File: config.mk
export PLATFORM = asap7
export DESIGN_NAME = dout_arbiter
export DESIGN_NICKNAME = d
export VERILOG_FILES = /design/src/rtl/dout_arbiter.sv
export SDC_FILE = /design/constraint.sdc
export NUM_CORES = 1
export LEC_CHECK = 0
export ABC_AREA = 0
export BUFFER_PORTS_ARGS = -buffer_cell BUFx2_ASAP7_75t_R
export CORE_ASPECT_RATIO = 0.5
export CORE_MARGIN = 1
export CORE_UTILIZATION = 57
export CORNER = WC
export CTS_CLUSTER_DIAMETER = 20
export CTS_CLUSTER_SIZE = 10
export DETAILED_ROUTE_END_ITERATION = 12
export MAX_ROUTING_LAYER = M5
export PLACE_DENSITY = 0.91
export SLEW_MARGIN = 40
export SYNTH_ARGS = -nofsm -noshare
export SYNTH_HDL_FRONTEND = slang
export SYNTH_SLANG_ARGS = --single-unit
File: constraint.sdc
# times in ps, capacitances in fF
create_clock -name clk -period 780 [get_ports clk]
set_clock_uncertainty 10 [all_clocks]
set_input_delay 39 -clock clk [delete_from_list [all_inputs] [get_ports clk]]
set_output_delay 39 -clock clk [all_outputs]
set_load 5 [all_outputs]
File: src/rtl/dout_arbiter.sv
`timescale 1ns/1ps
// dout_arbiter: arbitrates ADD/MUL/SHIFT results onto one tagged 48-bit output FIFO write port.
// Latency: ack in the cycle a req is seen in IDLE, first word on the next cycle; GAP_CYCLES idle cycles after each packet.
// Backpressure: fifo_full holds the current word and index (wren=0, dataout=0); no word is lost or repeated.
//
// Ports:
//   clk, rst_n                       clock, asynchronous active-low reset
//   {add,mul,shf}_req/_sel/_result   pending result, sel tag and payload (held until ack)
//   {add,mul,shf}_ack                one-cycle pulse when the result is captured
//   fifo_full                        output FIFO cannot take a word this cycle
//   dataout, wren                    {app, 1'b0, sel, idx, 40-bit slice} and its write strobe
//   busy, pkt_done                   packet in progress / last word of a packet
module dout_arbiter #(
  parameter bit RR_EN      = 1'b1,
  parameter int GAP_CYCLES = 1
) (
  input  logic         clk,
  input  logic         rst_n,
  input  logic         add_req,
  input  logic         add_sel,
  input  logic [79:0]  add_result,
  output logic         add_ack,
  input  logic         mul_req,
  input  logic         mul_sel,
  input  logic [159:0] mul_result,
  output logic         mul_ack,
  input  logic         shf_req,
  input  logic         shf_sel,
  input  logic [79:0]  shf_result,
  output logic         shf_ack,
  input  logic         fifo_full,
  output logic [47:0]  dataout,
  output logic         wren,
  output logic         busy,
  output logic         pkt_done
);

  localparam logic [2:0] APP_ADD = 3'b001;
  localparam logic [2:0] APP_MUL = 3'b010;
  localparam logic [2:0] APP_SHF = 3'b011;
  localparam logic [1:0] U_ADD   = 2'd0;
  localparam logic [1:0] U_MUL   = 2'd1;
  localparam logic [1:0] U_SHF   = 2'd2;

  typedef enum logic [1:0] {S_IDLE, S_SEND, S_GAP} state_t;

  state_t       state_q, state_d;
  logic [159:0] hold_q, hold_d;
  logic [2:0]   app_q, app_d;
  logic [2:0]   idx_q, idx_d;
  logic [2:0]   gap_q, gap_d;
  logic         sel_q, sel_d;
  logic         mul_q, mul_d;
  logic [1:0]   last_q, last_d;

  // Arbitration: build a search order starting after the last grant
  // (or fixed ADD > MUL > SHIFT), then take the first requester in it.
  logic [3:0] req_v;
  logic [1:0] ord0, ord1, ord2, win;
  logic       win_vld;

  assign req_v = {1'b0, shf_req, mul_req, add_req};

  always_comb begin
    ord0 = U_ADD;
    ord1 = U_MUL;
    ord2 = U_SHF;
    if (RR_EN) begin
      case (last_q)
        U_ADD:   begin ord0 = U_MUL; ord1 = U_SHF; ord2 = U_ADD; end
        U_MUL:   begin ord0 = U_SHF; ord1 = U_ADD; ord2 = U_MUL; end
        default: begin ord0 = U_ADD; ord1 = U_MUL; ord2 = U_SHF; end
      endcase
    end
    win_vld = |req_v;
    if (req_v[ord0])      win = ord0;
    else if (req_v[ord1]) win = ord1;
    else                  win = ord2;
  end

  // Word slicing: 80-bit results sit zero-extended in the low half of the
  // holding register, so ADD/SHIFT idx 0/1 map to 40-bit chunks 2/3 while
  // MUL idx 1..4 map to chunks 0..3 (chunk 0 = bits 159:120).
  logic [1:0]  chunk;
  logic [39:0] slice;
  logic        last_word;

  always_comb begin
    chunk = mul_q ? 2'(idx_q - 3'd1) : 2'(idx_q + 3'd2);
    case (chunk)
      2'd0:    slice = hold_q[159:120];
      2'd1:    slice = hold_q[119:80];
      2'd2:    slice = hold_q[79:40];
      default: slice = hold_q[39:0];
    endcase
    last_word = mul_q ? (idx_q == 3'd4) : (idx_q == 3'd1);
  end

  always_comb begin
    state_d  = state_q;
    hold_d   = hold_q;
    app_d    = app_q;
    idx_d    = idx_q;
    gap_d    = gap_q;
    sel_d    = sel_q;
    mul_d    = mul_q;
    last_d   = last_q;
    add_ack  = 1'b0;
    mul_ack  = 1'b0;
    shf_ack  = 1'b0;
    wren     = 1'b0;
    dataout  = '0;
    pkt_done = 1'b0;

    case (state_q)
      S_IDLE: begin
        // Acks are combinational on req; gating with rst_n keeps them low
        // while reset is held even though the state already reads IDLE.
        if (win_vld && rst_n) begin
          last_d  = win;
          state_d = S_SEND;
          case (win)
            U_ADD: begin
              add_ack = 1'b1;
              app_d   = APP_ADD;
              sel_d   = add_sel;
              hold_d  = {80'd0, add_result};
              mul_d   = 1'b0;
              idx_d   = 3'd0;
            end
            U_MUL: begin
              mul_ack = 1'b1;
              app_d   = APP_MUL;
              sel_d   = mul_sel;
              hold_d  = mul_result;
              mul_d   = 1'b1;
              idx_d   = 3'd1;
            end
            default: begin
              shf_ack = 1'b1;
              app_d   = APP_SHF;
              sel_d   = shf_sel;
              hold_d  = {80'd0, shf_result};
              mul_d   = 1'b0;
              idx_d   = 3'd0;
            end
          endcase
        end
      end
      S_SEND: begin
        if (!fifo_full) begin
          wren    = 1'b1;
          dataout = {app_q, 1'b0, sel_q, idx_q, slice};
          idx_d   = idx_q + 3'd1;
          if (last_word) begin
            pkt_done = 1'b1;
            gap_d    = '0;
            state_d  = (GAP_CYCLES > 0) ? S_GAP : S_IDLE;
          end
        end
      end
      S_GAP: begin
        if (int'(gap_q) >= GAP_CYCLES - 1) state_d = S_IDLE;
        else                               gap_d   = gap_q + 3'd1;
      end
      default: state_d = S_IDLE;
    endcase
  end

  assign busy = (state_q != S_IDLE);

  always_ff @(posedge clk or negedge rst_n) begin
    if (!rst_n) begin
      state_q <= S_IDLE;
      hold_q  <= '0;
      app_q   <= '0;
      idx_q   <= '0;
      gap_q   <= '0;
      sel_q   <= 1'b0;
      mul_q   <= 1'b0;
      last_q  <= U_SHF;  // so ADD is searched first after reset
    end else begin
      state_q <= state_d;
      hold_q  <= hold_d;
      app_q   <= app_d;
      idx_q   <= idx_d;
      gap_q   <= gap_d;
      sel_q   <= sel_d;
      mul_q   <= mul_d;
      last_q  <= last_d;
    end
  end

endmodule

==> impl_metrics.py, run 1 <==
metrics = {
    "min_path": {
        "min_path_type": "input port to register",
        "worst_hold_startpoint": "shf_result[2]",
    },
    "power": {
        "design_power_total_mw": 1.58,
        "leakage_nw": 2300,
        "pwr_density_cell_mw_per_mm2": 6920,
        "ir_drop_mv": 3.22,
    },
    "worst_setup_path": {
        "required_time_of_the_critical_path_ps": 731,
        "crit_path_start_kind": "register",
        "library_cell_appearing_most_often_on_the_critical_path": "BUFx2",
        "critical_path.cell_chain": "BUFx2, NOR2x1, BUFx2, AO22x1, AO22x1, NOR3x1, BUFx2",
        "critical-path-slowest-cell": "NOR2x1",
        "worst_setup_path_startpoint": "idx_q[0]$_DFFE_PN0P_",
        "cp.buffers_inverters": 3,
        "crit_arrival_ps": 690,
        "crit-reg2reg-launch": "last_q[0]$_DFFE_PN0P_",
        "critPathMaxFanout": 19,
        "crit_type": "register to output port",
        "timing.critical_path.max_delay_family": "buffers and inverters",
        "cp-end-kind": "output port",
        "slowest_delay_ps": 112,
    },
    "yosys": {
        "ys_seq_elements": 170,
        "warnings_from_yosys": 1,
        "synth.avg_cell_area_um2": 0.147,
        "postSynthCellCount": 1061,
        "ys_async_sr_fraction": 1.00,
        "synth_ff_type": "DFFASRHQNx1",
        "synth.lib_cells_used.distinct": 32,
        "synth_area_um2": 156,
        "synth_sequential_area_ratio": 0.414,
    },
    "timing": {
        "totalNegativeSetupSlack_ps": 0,
        "worst_pin_slew_ps": 206,
        "rsz0062_at_grt": "false",
        "final_hold_viol_count": 0,
        "report.final.slew_viol_count": 0,
        "min_period_ps": 739,
        "fin_ws_ps": 41.3,
        "achievable-frequency_mhz": 1350,
        "final.period_utilization": 0.947,
        "setup_viol": 0,
        "slew_headroom": 0.357,
    },
    "placement": {
        "place_hpwl_um": 3360,
        "input_output_buffers": 380,
        "pre_cts_slack_ps": 203,
        "place.gp.congestion": 0.702,
    },
    "global_route": {
        "grtUsageTotal": 0.241,
        "grt_pass1_wl_um": 8200,
        "pin_count_of_the_biggest_net_entering_global_routing": 93,
        "gr-total-overflow": 0,
        "vias_in_the_first_global_route": 15200,
    },
    "flow_run": {
        "max_cap_viol_count": 0,
    },
    "clocking": {
        "postCtsSetupRepairBufs": 0,
        "cts_inserted_buffers": 17,
        "h-tree-depth": 4,
        "cts-root-buf": "BUFx8",
        "cts_tree": "built",
        "clk_latency_ps": 118,
        "cts_hold_repair.buffers": 326,
        "cts-root-to-sink-buffers": 2,
        "cts.sinks": 170,
        "path_clk_slew_ps": 20,
    },
    "floorplan": {
        "die_footprint_um2": 347,
        "fp.dieH_um": 13.7,
        "placeableCoreArea_um2": 265,
        "ios": 383,
        "floorplan.rows": 42,
        "die_width_um": 25.4,
        "initial_util": 0.588,
    },
    "layout": {
        "antenna_diode_count": 0,
        "number_of_filler_cells_placed_in_the_layout": 846,
        "nets": 2293,
        "drive_above_1_share": 0.493,
        "area_grow_syn2layout_pct": 46.8,
        "final_cell_mix": "BUFx2 (803), DFFASRHQNx1 (170), TIEHIx1 (170), AO21x1 (101), NOR2x1 (90)",
        "most_common_cell_after_layout_fill_and_taps_aside": "BUFx2",
    },
    "routing": {
        "drtPass1Iterations": 4,
        "count_of_vias_placed_by_the_detailed_router": 17700,
        "routedWlPerCell_um": 3.02,
        "drt.antenna.violating_nets": 0,
        "vias_per_cell": 8.57,
        "detailedRoute.firstIterationViolations": 923,
        "route.final.wire_length_um": 6220,
        "drc_violation_count_after_routing": 0,
    },
    "status": {
        "outcome": "finished clean",
    },
}
[worst paths after layout]
kind	endpoint	slack, ps	cells after the start
min in group asynchronous	hold_q[42]$_DFFE_PN0P_	19	5
min	hold_q[2]$_DFFE_PN0P_	2	4
max	dataout[14]	41	7
max in group asynchronous	last_q[1]$_DFFE_PN1P_	623	6
max reg2reg	hold_q[61]$_DFFE_PN0P_	112	7
min reg2reg	app_q[0]$_DFFE_PN0P_	78	1
[report_power, final]
group	switching [mW]	internal [mW]
Clock	0.0885	0.136
Combinational	0.488	0.443
Sequential	0.0879	0.334
Total	0.665	0.913
[stage by stage]
| stage | util | hold WS (ps) | cell area, um2 | instances |
|---|---|---|---|---|
| floorplan | - | -13.8 | 163 | 1231 |
| global placement | 0.700 | 48.8 | 185 | 1586 |
| detailed placement | 0.708 | 48.6 | 187 | 1597 |
| CTS | 0.825 | -38.6 | 218 | 1954 |
| global route | 0.863 | 0.421 | 228 | 2060 |
| finish | 0.863 | 1.55 | 228 | 2060 |
[synthesized netlist by cell type (4+ instances only)]
cell / instances / area [um2]
AO22x1: 80 / 10.5
AOI211x1: 9 / 1.57
AND4x1: 80 / 8.16
AO21x1: 102 / 8.92
INVx1: 90 / 3.94
NOR3x1: 34 / 5.45
BUFx6f: 4 / 0.583
BUFx2: 107 / 7.80
AO32x1: 85 / 9.91
OA211x2: 32 / 3.73
DFFASRHQNx1: 170 / 64.4
OA22x2: 32 / 4.67
NOR2x1: 90 / 7.87
AO221x1: 82 / 12.0
NAND2x1: 4 / 0.350
AND2x2: 19 / 1.66
BUFx3: 21 / 1.84
[worst min-delay path, cell delays in order]
cell	delay [ps]
BUFx2	23
AO32x1	28
AO221x1	35
BUFx2	28
[layer usage]
metal | global-route usage | wire, um
M5 | 0.0969 | 659
M4 | 0.0600 | 1150
M3 | 0.385 | 2980
M2 | 0.367 | 1430
M7 | - | 0
M6 | - | 0
[cell type report]
class                      count  area (um2)  area share
multi-input combinational    666        76.8       0.336
timing repair buffer         847        66.3       0.290
sequential                   170        64.4       0.282
tie                          172        7.52      0.0329
clock buffer                  22        6.17      0.0270
inverter                      90        3.97      0.0174
tap                           84        2.45      0.0107
clock inverter                 9       0.744     0.00326
[registers in the layout, summed over array words and instances, names as in the netlist]
name and flops:
app_q 2, idx_q 3, sel_q 1, hold_q 160, state_q 2, last_q 2
[kinds of logic after synthesis]
group | Yosys count | share of synthesized area
AOI/OAI and AO/OA | 426 | 0.332
and+or+nand+nor | 237 | 0.158
buffers and inverters | 223 | 0.0917
DFF | 170 | 0.414
xor gates and xnor gates | 3 | 0.00309
other | 2 | 0.000562
Power figures use the tool's default switching activity.
==> run 2, diff against run 1 <==
--- a/config.mk
+++ b/config.mk
@@ -7,7 +7,7 @@
 export LEC_CHECK = 0
 export ABC_AREA = 0
 export BUFFER_PORTS_ARGS = -buffer_cell BUFx2_ASAP7_75t_R
-export CORE_ASPECT_RATIO = 0.5
+export CORE_ASPECT_RATIO = 0.9
 export CORE_MARGIN = 1
 export CORE_UTILIZATION = 57
 export CORNER = WC
==> run 2 against run 1 <==
Against the previous run: via count rose by 12%; sequential power is 0.9% higher; die area shrank 1.1%; critical path type unchanged; largest cell class is now non-clock buffers.
==> impl_metrics.py, run 2 (same netlist as run 1, synthesis figures left out) <==
metrics = {
    "floorplan": {
        "initial_util": 0.581,
        "placeableCoreArea_um2": 268,
        "ios": 383,
        "fp.dieH_um": 17.7,
        "die_footprint_um2": 343,
        "die_width_um": 19.4,
        "floorplan.rows": 57,
    },
    "worst_setup_path": {
        "critPathMaxFanout": 17,
        "crit_type": "register to output port",
        "crit_arrival_ps": 681,
        "required_time_of_the_critical_path_ps": 731,
        "crit_path_start_kind": "register",
        "cp-end-kind": "output port",
    },
    "min_path": {
        "min_path_type": "input port to register",
    },
    "power": {
        "ir_drop_mv": 2.52,
        "pwr_density_cell_mw_per_mm2": 6630,
        "leakage_nw": 2530,
    },
    "clocking": {
        "cts.sinks": 170,
        "cts-root-buf": "BUFx4",
        "cts-root-to-sink-buffers": 2,
        "h-tree-depth": 4,
        "cts_inserted_buffers": 17,
        "cts_tree": "built",
        "clk_latency_ps": 131,
        "path_clk_slew_ps": 27,
    },
    "timing": {
        "min_period_ps": 730,
        "achievable-frequency_mhz": 1370,
        "rsz0062_at_grt": "false",
        "setup_viol": 0,
        "worst_pin_slew_ps": 195,
        "final.period_utilization": 0.936,
        "slew_headroom": 0.390,
        "final_hold_viol_count": 0,
        "totalNegativeSetupSlack_ps": 0,
        "report.final.slew_viol_count": 0,
    },
    "layout": {
        "most_common_cell_after_layout_fill_and_taps_aside": "BUFx2",
        "layout.cell_area.non_filler_um2": 244,
        "drive_above_1_share": 0.542,
        "largest-register": "hold_q",
        "final_core_util": 0.910,
        "final_cell_mix": "BUFx2 (1,008), DFFASRHQNx1 (170), TIEHIx1 (170), AO21x1 (101), NOR2x1 (90)",
        "area_grow_syn2layout_pct": 56.5,
        "antenna_diode_count": 0,
        "largest_register_ff_count": 160,
        "final_non_filler_cells": 2301,
        "nets": 2503,
        "largest_registers": "hold_q: 160 flops, idx_q: 3 flops",
    },
    "placement": {
        "place.gp.congestion": 0.664,
        "dpl_cell_area_um2": 189,
        "input_output_buffers": 380,
        "placed_cells": 1632,
        "place_hpwl_um": 3250,
    },
    "routing": {
        "routed_m4_length_um": 1410,
        "routedWlPerCell_um": 3.14,
        "drc_violation_count_after_routing": 0,
        "count_of_vias_placed_by_the_detailed_router": 19700,
        "highest_metal_layer_with_signal_wires": "M5",
        "route.final.wire_length_um": 7230,
        "drt.antenna.violating_nets": 0,
        "detailedRoute.firstIterationViolations": 897,
        "wirelength_m2_um": 1620,
        "vias_per_cell": 8.56,
        "drtPass1Iterations": 7,
        "route.m3.wl_um": 3590,
    },
    "status": {
        "outcome": "finished clean",
    },
    "flow_run": {
        "max_cap_viol_count": 0,
    },
    "global_route": {
        "grt_pass1_wl_um": 8340,
        "grtUsageTotal": 0.246,
        "vias_in_the_first_global_route": 15300,
        "gr-total-overflow": 0,
        "pin_count_of_the_biggest_net_entering_global_routing": 87,
    },
}
run 2: changes by cell type in the layout (fill, tap and decap cells not counted), sizes merged:
cell and delta:
BUF +207, CKINVDC +4
run 2: through the flow:
stage	total power [mW]	worst slack [ps]	hold WS [ps]
2_1_floorplan	1.05	339	-13.8
5_1_grt	1.63	28.9	-0.611
6_report	1.61	50.3	1.99
3_5_place_dp	1.18	196	48.1
4_1_cts	1.43	59.7	-54.8
3_3_place_gp	1.15	196	48.5
run 2: per-layer routing:
layer | vias up | track usage
M1 | 6140 | -
M6 | 0 | -
M4 | 692 | 0.0551
M7 | - | -
M5 | 0 | 0.0709
M2 | 9415 | 0.396
M3 | 3443 | 0.401
run 2: critical path, stage by stage, from the launching register on:
cell	delay, ps
DFFASRHQNx1	118
BUFx2	76
INVx1	84
AND2x2	56
AO21x1	87
AOI211x1	63
BUFx2	59
run 2: layout make-up:
| type | count | area [um2] |
|---|---|---|
| Clock buffer | 19 | 3.65 |
| Clock inverter | 13 | 2.14 |
| Fill cell | 672 | 24.1 |
| Inverter | 90 | 3.95 |
| Multi-Input combinational cell | 666 | 76.8 |
| Sequential cell | 170 | 64.4 |
| Tap cell | 114 | 3.32 |
| Tie cell | 172 | 7.52 |
| Timing Repair Buffer | 1057 | 81.7 |
run 2: power by group:
group	switching, mW	internal, mW
combinational	0.522	0.489
clock	0.0902	0.0842
sequential	0.0932	0.333
run 2: timing repair:
item | 4_1_cts | 5_1_grt
hold buffers | 334 | 289
hold endpoints to repair | 207 | 138
setup buffers | 0 | 0
run 2: path summary, 6_finish.rpt:
path	slack [ps]	startpoint	endpoint	cells after the start
worst min-delay path	2	mul_result[136]	hold_q[136]$_DFFE_PN0P_	5
worst max register to register	129	last_q[0]$_DFFE_PN0P_	hold_q[59]$_DFFE_PN0P_	8
worst max-delay path	50	idx_q[0]$_DFFE_PN0P_	dataout[7]	6
worst min register to register	81	app_q[0]$_DFFE_PN0P_	app_q[0]$_DFFE_PN0P_	1
min in group asynchronous	28	rst_n	hold_q[7]$_DFFE_PN0P_	6
max in group asynchronous	594	rst_n	last_q[1]$_DFFE_PN1P_	8
==> run 3, diff against run 2 <==
--- a/config.mk
+++ b/config.mk
@@ -7,9 +7,11 @@
 export LEC_CHECK = 0
 export ABC_AREA = 0
 export BUFFER_PORTS_ARGS = -buffer_cell BUFx2_ASAP7_75t_R
+export CELL_PAD_IN_SITES_DETAIL_PLACEMENT = 0
+export CELL_PAD_IN_SITES_GLOBAL_PLACEMENT = 1
 export CORE_ASPECT_RATIO = 0.9
 export CORE_MARGIN = 1
-export CORE_UTILIZATION = 57
+export CORE_UTILIZATION = 45
 export CORNER = WC
 export CTS_CLUSTER_DIAMETER = 20
 export CTS_CLUSTER_SIZE = 10
==> run 3 against run 2 <==
Against the previous run: sequential share of layout area fell by 0.26 points; die area rose by 24%; sequential cell count did not move; cell area rose by 1.0%; power fell by 3.0%; via count fell by 11%; hold slack improved by 13 ps; critical endpoint is now dataout[8]; maximum frequency fell by 4.6%; sequential power fell by 3%.
==> impl_metrics.py, run 3 (same netlist as run 1, synthesis figures left out) <==
metrics = {
    "routing": {
        "detailedRoute.firstIterationViolations": 707,
        "vias_per_cell": 7.42,
        "routedWlPerCell_um": 2.38,
        "route.final.wire_length_um": 5590,
        "drtPass1Iterations": 4,
        "drt.antenna.violating_nets": 0,
        "drc_violation_count_after_routing": 0,
        "count_of_vias_placed_by_the_detailed_router": 17400,
    },
    "placement": {
        "input_output_buffers": 380,
        "place_hpwl_um": 3260,
        "place.gp.congestion": 0.638,
    },
    "timing": {
        "setup_viol": 0,
        "worst_pin_slew_ps": 185,
        "slew_headroom": 0.420,
        "report.final.slew_viol_count": 0,
        "final_hold_viol_count": 0,
        "final.period_utilization": 0.981,
        "totalNegativeSetupSlack_ps": 0,
        "achievable-frequency_mhz": 1310,
        "min_period_ps": 765,
    },
    "power": {
        "design_power_total_mw": 1.57,
        "pwr_density_cell_mw_per_mm2": 6360,
        "ir_drop_mv": 2.26,
        "leakage_nw": 2600,
    },
    "layout": {
        "nets": 2536,
        "drive_above_1_share": 0.549,
        "antenna_diode_count": 0,
        "seqCellArea_um2": 64.4,
        "most_common_cell_after_layout_fill_and_taps_aside": "BUFx2",
        "largest-register": "hold_q",
        "multi_input_area_um2": 76.8,
        "final_cell_mix": "BUFx2 (1,037), DFFASRHQNx1 (170), TIEHIx1 (170), AO21x1 (101), NOR2x1 (90)",
        "area_grow_syn2layout_pct": 58.1,
        "largest_registers": "hold_q: 160 flops, idx_q: 3 flops",
        "largest_register_ff_count": 160,
        "number_of_filler_cells_placed_in_the_layout": 1396,
    },
    "worst_setup_path": {
        "crit_type": "register to output port",
        "worst-r2r-cell-count": 10,
        "cp.buffers_inverters": 5,
        "crit-reg2reg-launch": "last_q[0]$_DFFE_PN0P_",
        "critical_path.cell_chain": "BUFx3, BUFx3, XNOR2x2, BUFx6f, NOR2x1, BUFx3, AO22x1, NOR3x1, BUFx2",
        "cp-end-kind": "output port",
        "crit_arrival_ps": 716,
        "library_cell_appearing_most_often_on_the_critical_path": "BUFx3",
        "worst_r2r_endpoint": "hold_q[64]$_DFFE_PN0P_",
        "timing.critical_path.max_delay_family": "buffers and inverters",
        "rrSetupSlack_ps": 158,
        "critical-path-slowest-cell": "DFFASRHQNx1",
        "slowest_delay_ps": 116,
        "required_time_of_the_critical_path_ps": 731,
        "crit_path_start_kind": "register",
        "critPathMaxFanout": 22,
    },
    "min_path": {
        "worst_hold_path.endpoint": "hold_q[40]$_DFFE_PN0P_",
        "worst_hold_startpoint": "add_result[40]",
        "min_path_type": "input port to register",
        "hold-path-cell-count": 5,
    },
    "global_route": {
        "grt_pass1_wl_um": 7580,
        "globalRoutem3Util": 0.272,
        "gr-total-overflow": 0,
        "vias_in_the_first_global_route": 14500,
        "routing_usage_on_m4": 0.0422,
        "pin_count_of_the_biggest_net_entering_global_routing": 130,
        "m2_usage": 0.325,
        "grtUsageTotal": 0.181,
        "globalRoute.busiestLayer": "M2",
    },
    "clocking": {
        "cts_inserted_buffers": 17,
        "path_clk_slew_ps": 28,
        "cts-root-buf": "BUFx4",
        "clk_latency_ps": 130,
        "cts.sinks": 170,
        "postCtsSetupRepairBufs": 0,
        "cts_tree": "built",
        "cts-root-to-sink-buffers": 2,
        "h-tree-depth": 4,
    },
    "floorplan": {
        "fp.dieH_um": 19.6,
        "ios": 383,
        "placeableCoreArea_um2": 343,
        "floorplan.rows": 65,
        "initial_util": 0.454,
        "die_width_um": 21.6,
        "die_footprint_um2": 424,
    },
    "flow_run": {
        "max_cap_viol_count": 0,
    },
    "status": {
        "outcome": "finished clean",
    },
}
==> run 3: cell count changes in the layout (fill, tap and decap cells not counted), moves of 3 or more <==
| cell | before | now |
|---|---|---|
| INVx6 | 3 | 0 |
| BUFx8 | 1 | 4 |
| BUFx2 | 1008 | 1037 |
| CKINVDCx5p33 | 4 | 0 |
| BUFx10 | 19 | 22 |
| BUFx4 | 1 | 4 |
| BUFx5 | 8 | 3 |
| BUFx3 | 12 | 18 |
==> run 3: power by group <==
group | internal (mW) | switching [mW] | total (mW)
sequential | 0.333 | 0.0797 | 0.413
combinational | 0.497 | 0.476 | 0.976
clock | 0.0966 | 0.0797 | 0.176
==> run 3: routing by layer <==
layer / part of all wire / vias to the layer above / wire length (um)
M1: - / 6206 / -
M2: 0.30 / 9001 / 1690
M3: 0.49 / 1916 / 2760
M4: 0.15 / 322 / 856
M5: 0.050 / 0 / 282
M6: 0 / 0 / 0
M7: 0 / - / 0
==> run 3: stage by stage <==
stage          cell area, um2   util  instances  setup slack, ps  hold slack, ps
2_1_floorplan             163      -       1231              339           -13.8
5_1_grt                   246  0.717       2350            -6.15            5.69
3_3_place_gp              187  0.544       1632              129            45.9
6_report                  246  0.717       2350             15.0            14.6
3_5_place_dp              190  0.554       1653              156            45.7
4_1_cts                   220  0.641       2024             9.19           -57.5
==> run 3: how the worst max path moves through the flow <==
stage                       end  slack [ps]  cells past startpoint                    from
global placement    dataout[13]         129                      6   last_q[0]$_DFFE_PN0P_
detailed placement   dataout[8]         156                      9   last_q[0]$_DFFE_PN0P_
global route         dataout[8]          -6                      9   last_q[0]$_DFFE_PN0P_
floorplan           dataout[14]         339                      5  state_q[1]$_DFFE_PN0P_
CTS                 dataout[15]           9                      9   last_q[0]$_DFFE_PN0P_
finish               dataout[8]          15                      9   last_q[0]$_DFFE_PN0P_
==> run 3: cell type report <==
| cell class | instances | share of cell area |
|---|---|---|
| clock buffers | 24 | 0.0183 |
| clock inverters | 8 | 0.00273 |
| inverters | 90 | 0.0161 |
| multi-input cells | 666 | 0.312 |
| flip-flops and latches | 170 | 0.262 |
| well taps | 130 | 0.0154 |
| tie cells | 172 | 0.0306 |
| repair buffers | 1090 | 0.343 |
==> run 3: worst register-to-register path: cells and delay by family (launching register included) <==
kind | cells | stage delay (ps)
buf+inv | 6 | 283
simple gates | 1 | 19
compound gates | 3 | 185
flops | 1 | 116
==> run 3: timing repair <==
item	4_1_cts	5_1_grt
setup endpoints to repair	0	40
hold buffers	339	314
endpoints found under the hold margin	201	153
gates resized for setup	0	2
